**src/rtl/mem_port_arbiter.sv**
```systemverilog
// mem_port_arbiter: shares one single-ported memory between instruction fetch and load/store, one transaction in flight.
// Define ARB_TIMEOUT_EN to add a REQ/RESP watchdog that aborts the transfer and pulses err_o.
module mem_port_arbiter #(
   parameter int WIDTH           = 32,
   parameter int MAX_DATA_GRANTS = 4,
   parameter int TIMEOUT_CYCLES  = 64
) (
   input  logic             clk_i,
   input  logic             rst_i,
   input  logic             if_req_i,
   input  logic [WIDTH-1:0] if_addr_i,
   output logic             if_gnt_o,
   output logic             if_rvalid_o,
   output logic [WIDTH-1:0] if_rdata_o,
   input  logic             dm_req_i,
   input  logic             dm_we_i,
   input  logic [WIDTH-1:0] dm_addr_i,
   input  logic [WIDTH-1:0] dm_wdata_i,
   input  logic [3:0]       dm_wmask_i,
   output logic             dm_gnt_o,
   output logic             dm_rvalid_o,
   output logic [WIDTH-1:0] dm_rdata_o,
   output logic             mem_req_o,
   output logic             mem_we_o,
   output logic [WIDTH-1:0] mem_addr_o,
   output logic [WIDTH-1:0] mem_wdata_o,
   output logic [3:0]       mem_wmask_o,
   input  logic             mem_ready_i,
   input  logic             mem_rvalid_i,
   input  logic [WIDTH-1:0] mem_rdata_i,
   output logic             busy_o,
   output logic             err_o
);
   localparam int CW = $clog2(MAX_DATA_GRANTS) + 1;
   typedef enum logic [1:0] {IDLE, REQ, RESP} state_t;
   state_t state_q, state_d;
   logic own_dm_q, own_dm_d, we_q, we_d, pick_dm, to_hit;
   logic [WIDTH-1:0] addr_q, addr_d, wdata_q, wdata_d, if_rdata_q, if_rdata_d, dm_rdata_q, dm_rdata_d, rd;
   logic [3:0] wmask_q, wmask_d;
   logic [CW-1:0] cnt_q, cnt_d;
   assign pick_dm = dm_req_i & (~if_req_i | (cnt_q < CW'(MAX_DATA_GRANTS)));
`ifdef ARB_TIMEOUT_EN
   localparam int TW = $clog2(TIMEOUT_CYCLES + 1);
   logic [TW-1:0] wait_q, wait_d;
   assign to_hit = ((state_q == REQ && !mem_ready_i) || (state_q == RESP && !mem_rvalid_i)) && wait_q == TW'(TIMEOUT_CYCLES);
   assign wait_d = (state_q == IDLE || state_d != state_q) ? '0 : wait_q + 1'b1;
   always_ff @(posedge clk_i) wait_q <= rst_i ? '0 : wait_d;
`else
   // watchdog compiled out: the limit only feeds a constant-false abort
   assign to_hit = TIMEOUT_CYCLES < 0;
`endif
   assign err_o       = to_hit;
   assign mem_req_o   = state_q == REQ;
   assign mem_we_o    = mem_req_o & we_q;
   assign mem_addr_o  = addr_q;
   assign mem_wdata_o = wdata_q;
   assign mem_wmask_o = wmask_q;
   assign busy_o      = state_q != IDLE;
   assign if_rdata_o  = if_rdata_d;
   assign dm_rdata_o  = dm_rdata_d;
   always_comb begin
      state_d = state_q;
      own_dm_d = own_dm_q;
      addr_d = addr_q;
      we_d = we_q;
      wdata_d = wdata_q;
      wmask_d = wmask_q;
      cnt_d = cnt_q;
      if_gnt_o = 1'b0;
      dm_gnt_o = 1'b0;
      if_rvalid_o = 1'b0;
      dm_rvalid_o = 1'b0;
      rd = mem_rdata_i;
      case (state_q)
         IDLE: if (if_req_i | dm_req_i) begin
            state_d = REQ;
            own_dm_d = pick_dm;
            addr_d = pick_dm ? dm_addr_i : if_addr_i;
            we_d = pick_dm & dm_we_i;
            wdata_d = pick_dm ? dm_wdata_i : '0;
            wmask_d = pick_dm ? dm_wmask_i : '0;
            if (!if_req_i) cnt_d = '0;
         end
         REQ: if (mem_ready_i) begin
            state_d = we_q ? IDLE : RESP;
            if_gnt_o = ~own_dm_q;
            dm_gnt_o = own_dm_q;
            cnt_d = !own_dm_q ? '0 : (if_req_i && cnt_q < CW'(MAX_DATA_GRANTS)) ? cnt_q + 1'b1 : cnt_q;
         end
         RESP: if (mem_rvalid_i) begin
            state_d = IDLE;
            if_rvalid_o = ~own_dm_q;
            dm_rvalid_o = own_dm_q;
         end
         default: state_d = IDLE;
      endcase
      if (to_hit) begin
         state_d = IDLE;
         if_gnt_o = ~own_dm_q;
         dm_gnt_o = own_dm_q;
         if_rvalid_o = ~own_dm_q & ~we_q;
         dm_rvalid_o = own_dm_q & ~we_q;
         rd = '0;
      end
      if_rdata_d = if_rvalid_o ? rd : if_rdata_q;
      dm_rdata_d = dm_rvalid_o ? rd : dm_rdata_q;
   end
   always_ff @(posedge clk_i) begin
      if (rst_i) begin
         state_q <= IDLE;
         own_dm_q <= 1'b0;
         addr_q <= '0;
         we_q <= 1'b0;
         wdata_q <= '0;
         wmask_q <= '0;
         cnt_q <= '0;
         if_rdata_q <= '0;
         dm_rdata_q <= '0;
      end else begin
         state_q <= state_d;
         own_dm_q <= own_dm_d;
         addr_q <= addr_d;
         we_q <= we_d;
         wdata_q <= wdata_d;
         wmask_q <= wmask_d;
         cnt_q <= cnt_d;
         if_rdata_q <= if_rdata_d;
         dm_rdata_q <= dm_rdata_d;
      end
   end
endmodule

```
**config.mk**
```make
export PLATFORM = ihp-sg13g2
export DESIGN_NAME = mem_port_arbiter
export DESIGN_NICKNAME = d
export VERILOG_FILES = /design/src/rtl/mem_port_arbiter.sv
export SDC_FILE = /design/constraint.sdc
export NUM_CORES = 1
export LEC_CHECK = 0
export BUFFER_PORTS_ARGS = -buffer_cell sg13g2_buf_2
export CAP_MARGIN = 20
export CORE_ASPECT_RATIO = 0.75
export CORE_MARGIN = 20
export CORE_UTILIZATION = 55
export CTS_BUF_LIST = sg13g2_buf_2 sg13g2_buf_4 sg13g2_buf_8
export CTS_CLUSTER_DIAMETER = 150
export DETAILED_ROUTE_END_ITERATION = 8
export GPL_TIMING_DRIVEN = 0
export PLACE_DENSITY = 0.95
export SLEW_MARGIN = 15
export SYNTH_ARGS = -nofsm -noshare
export SYNTH_HDL_FRONTEND = slang
export SYNTH_SLANG_ARGS = --single-unit
export TNS_END_PERCENT = 30
```
**constraint.sdc**
```tcl
create_clock -name clk_i -period 1.6 [get_ports clk_i]
set_input_delay 0.24 -clock clk_i [delete_from_list [all_inputs] [get_ports clk_i]]
set_output_delay 0.24 -clock clk_i [all_outputs]
set_load 0.03 [all_outputs]
```
==> flow_metrics.py <==
metrics = {
    "pwr": {
        "p_total_uw": 9427,
        "leakage_uw": 0.3558,
        "cellPowerDensity_mw_per_mm2": 532.0,
        "vdd_ir_drop_max_v": 0.006853,
    },
    "die": {
        "io_pins": 279,
        "rows": 32,
        "core_mm2": 0.02044,
        "design.die.area_mm2": 0.03497,
        "nWellTaps": 0,
        "start_util_pct": 57.90,
        "die_height_um": 167.0,
        "die_w_um": 209.4,
    },
    "routing": {
        "wl_per_cell_um": 32.71,
        "vias": 6262,
        "drtPass1Iterations": 5,
        "drc_errors": 0,
        "drt_iter0_markers": 497,
        "ant_nets": 0,
        "wl_um": 36040,
        "via_per_inst": 5.682,
    },
    "timing": {
        "worstMarginPinSlew_ns": 0.2594,
        "fmax_ghz": 0.6379,
        "fin_ws_ns": 0.03225,
        "drv_fanout": 1,
        "slew_headroom_pct": 89.66,
        "finalSetupViolations": 0,
        "timing.setup.tns_ns": 0,
        "fin_crit_ns": 1.568,
        "rsz0062_at_grt": "true",
        "finClkSkew_ns": 0.007910,
        "finalCritPeriodShare_pct": 97.98,
        "maxSlewViolCount": 0,
        "finalHoldViolations": 0,
    },
    "synthesis": {
        "syn_inst": 566,
        "yosys.area.top_type_share_pct": 57.55,
        "synth_seq_area_share_pct": 57.55,
        "ys_seq_elements": 139,
        "synth.area.top_cells": "dfrbpq_1 (58%), mux2_2 (9.8%), and2_1 (5.0%)",
        "ys_types": 31,
        "yosysWarnings": 1,
        "syn_area_mm2": 0.01183,
        "synth.largest_area_cell": "dfrbpq_1",
        "avgSynthCellArea_um2": 20.91,
    },
    "outcome": {
        "violations": "max-fanout violations",
        "status": "finished with violations",
    },
    "placed_design": {
        "place_congestion": 0.6277,
        "place_hpwl_um": 26380,
        "io_buffers": 275,
        "pre_cts_ws_ns": -0.05173,
    },
    "grt": {
        "grt_pass1_vias": 6246,
        "grt_max_degree": 17,
        "grt_first_pass_wirelength_um": 50160,
        "grt.total_usage_pct": 12.89,
        "grt.overflow.total": 0,
        "antenna_found_initial": 0,
    },
    "final_layout": {
        "insertedDiodeCount": 0,
        "drive_gt1_share_pct": 38.93,
        "fillers": 634,
        "layout_common_cells": "buf_2 (243), tiehi (139), dfrbpq_1 (138), buf_8 (82), buf_1 (72)",
        "syn2layout_area_growth_pct": 49.74,
        "final_common_cell": "buf_2",
        "fin_nets": 1232,
    },
    "clock_tree": {
        "cts_hold_buf": 0,
        "htree_levels": 5,
        "cts_buffers": 49,
        "cts_max_path_buffers": 3,
        "worstSkewPairLatency_ns": 0.30,
        "clkTransAtPathRegs_ns": 0.03,
        "root_buffer": "buf_8",
        "clock-sinks": 139,
        "cts_tree": "built",
    },
    "setup_path": {
        "critPathArrivalTime_ns": 1.33,
        "critPathRequiredTime_ns": 1.36,
        "r2r_cells": 9,
        "worstSetupStartpointType": "flop",
        "endpoint_kind": "output pin",
        "crit_fanout": 8,
        "crit_type": "flop to output pin",
    },
    "min_path": {
        "hold_path_class": "input pin to flop",
        "hold_depth": 3,
    },
    "run": {
        "cap_violations": 0,
    },
}
-- layout make-up --
type	instances	area [um2]	area share [%]
flip-flops and latches	139	6811	38.44
multi-input cells	370	4182	23.60
repair buffers	338	3667	20.69
clock buffers	49	1156	6.523
tie cells	140	1016	5.734
plain buffers	51	803.8	4.536
clock inverters	11	59.88	0.3379
inverters	4	23.59	0.1331
-- power by group --
group | total, uW | internal [uW] | switching (uW)
Combinational | 1030 | 410 | 615
Sequential | 4990 | 4920 | 64.9
Clock | 3420 | 2260 | 1160
-- cell families (layout without fill, tap and decap cells) --
kind of cell	after synthesis	in the layout	share of synthesized area, %
buffers and inverters	55	453	6.993
AND/OR/NAND/NOR	135	135	9.952
flip-flops	139	139	57.55
AO/OA/AOI/OAI	171	171	14.68
multiplexers	64	64	10.70
other	2	140	0.1227
-- layer usage --
metal / global-route usage (%) / routed length, um / vias up
Metal1: - / - / 3023
Metal2: 34.30 / 19560 / 2970
Metal3: 18.54 / 14330 / 257
Metal4: 0.6985 / 2115 / 12
Metal5: 0 / 44 / -
-- worst max-delay path, stage by stage, from the launching register on --
cell and delay, ns:
dfrbpq_2 0.20, nor2b_2 0.12, and3_1 0.15, buf_8 0.10, buf_16 0.08, buf_16 0.07, mux2_2 0.19, buf_4 0.11
-- registers in the layout (all words and copies together), names as in the netlist --
signal	count
own_dm_q	1
dm_rdata_q	32
state_q	2
mem_addr_o	32
we_q	1
mem_wdata_o	32
if_rdata_q	32
mem_wmask_o	4
cnt_q	3
-- metrics by stage --
stage / std cells / cell area (um2) / utilization [%] / hold WS [ns]
after floorplan: 704 / 12840 / - / 0.2822
after detailed placement: 1024 / 15660 / 76.61 / 0.3060
after CTS: 1087 / 17240 / 84.38 / 0.1108
after global placement: 979 / 15330 / 75.01 / 0.3030
after global routing: 1102 / 17720 / 86.70 / 0.1056
final: 1102 / 17720 / 86.70 / 0.1265
-- worst paths after layout --
path | startpoint | endpoint | slack [ns]
worst min-delay path | dm_wdata_i[13] | mem_wdata_o[13] | 0.13
worst max-delay path | state_q[1] | if_rdata_o[19] | 0.03
worst max register to register | state_q[0] | mem_addr_o[11] | 0.12
worst min register to register | cnt_q[0] | cnt_q[0] | 0.32
-- repair_timing --
item,4_1_cts,5_1_grt
cloned,0,0
pin swaps,2,2
endpoints found under the setup margin,48,56
resized for setup,65,36
setup buffers,3,15
-- cells in the mapped netlist --
| master | n |
|---|---|
| dfrbpq_1 | 139 |
| and2_1 | 65 |
| o21ai_1 | 65 |
| mux2_2 | 58 |
| nor2_1 | 44 |
| a22oi_1 | 37 |
| a21oi_1 | 36 |
| a21o_1 | 33 |
| buf_1 | 18 |
| buf_2 | 15 |
| buf_8 | 10 |
| buf_16 | 6 |
| mux2_1 | 6 |
| nand3_1 | 5 |
| nand2b_1 | 4 |
| and3_1 | 3 |
| inv_1 | 3 |
| nand4_1 | 3 |
| buf_4 | 2 |
| nand2_1 | 2 |
| nor2b_1 | 2 |
| inv_2 | 1 |
| nand2_2 | 1 |
| nand3b_1 | 1 |
| nor2_2 | 1 |
| nor2b_2 | 1 |
| or2_1 | 1 |
| or3_1 | 1 |
| or4_1 | 1 |
| tiehi | 1 |
| tielo | 1 |
No activity file was read; power rests on OpenSTA's default activity.
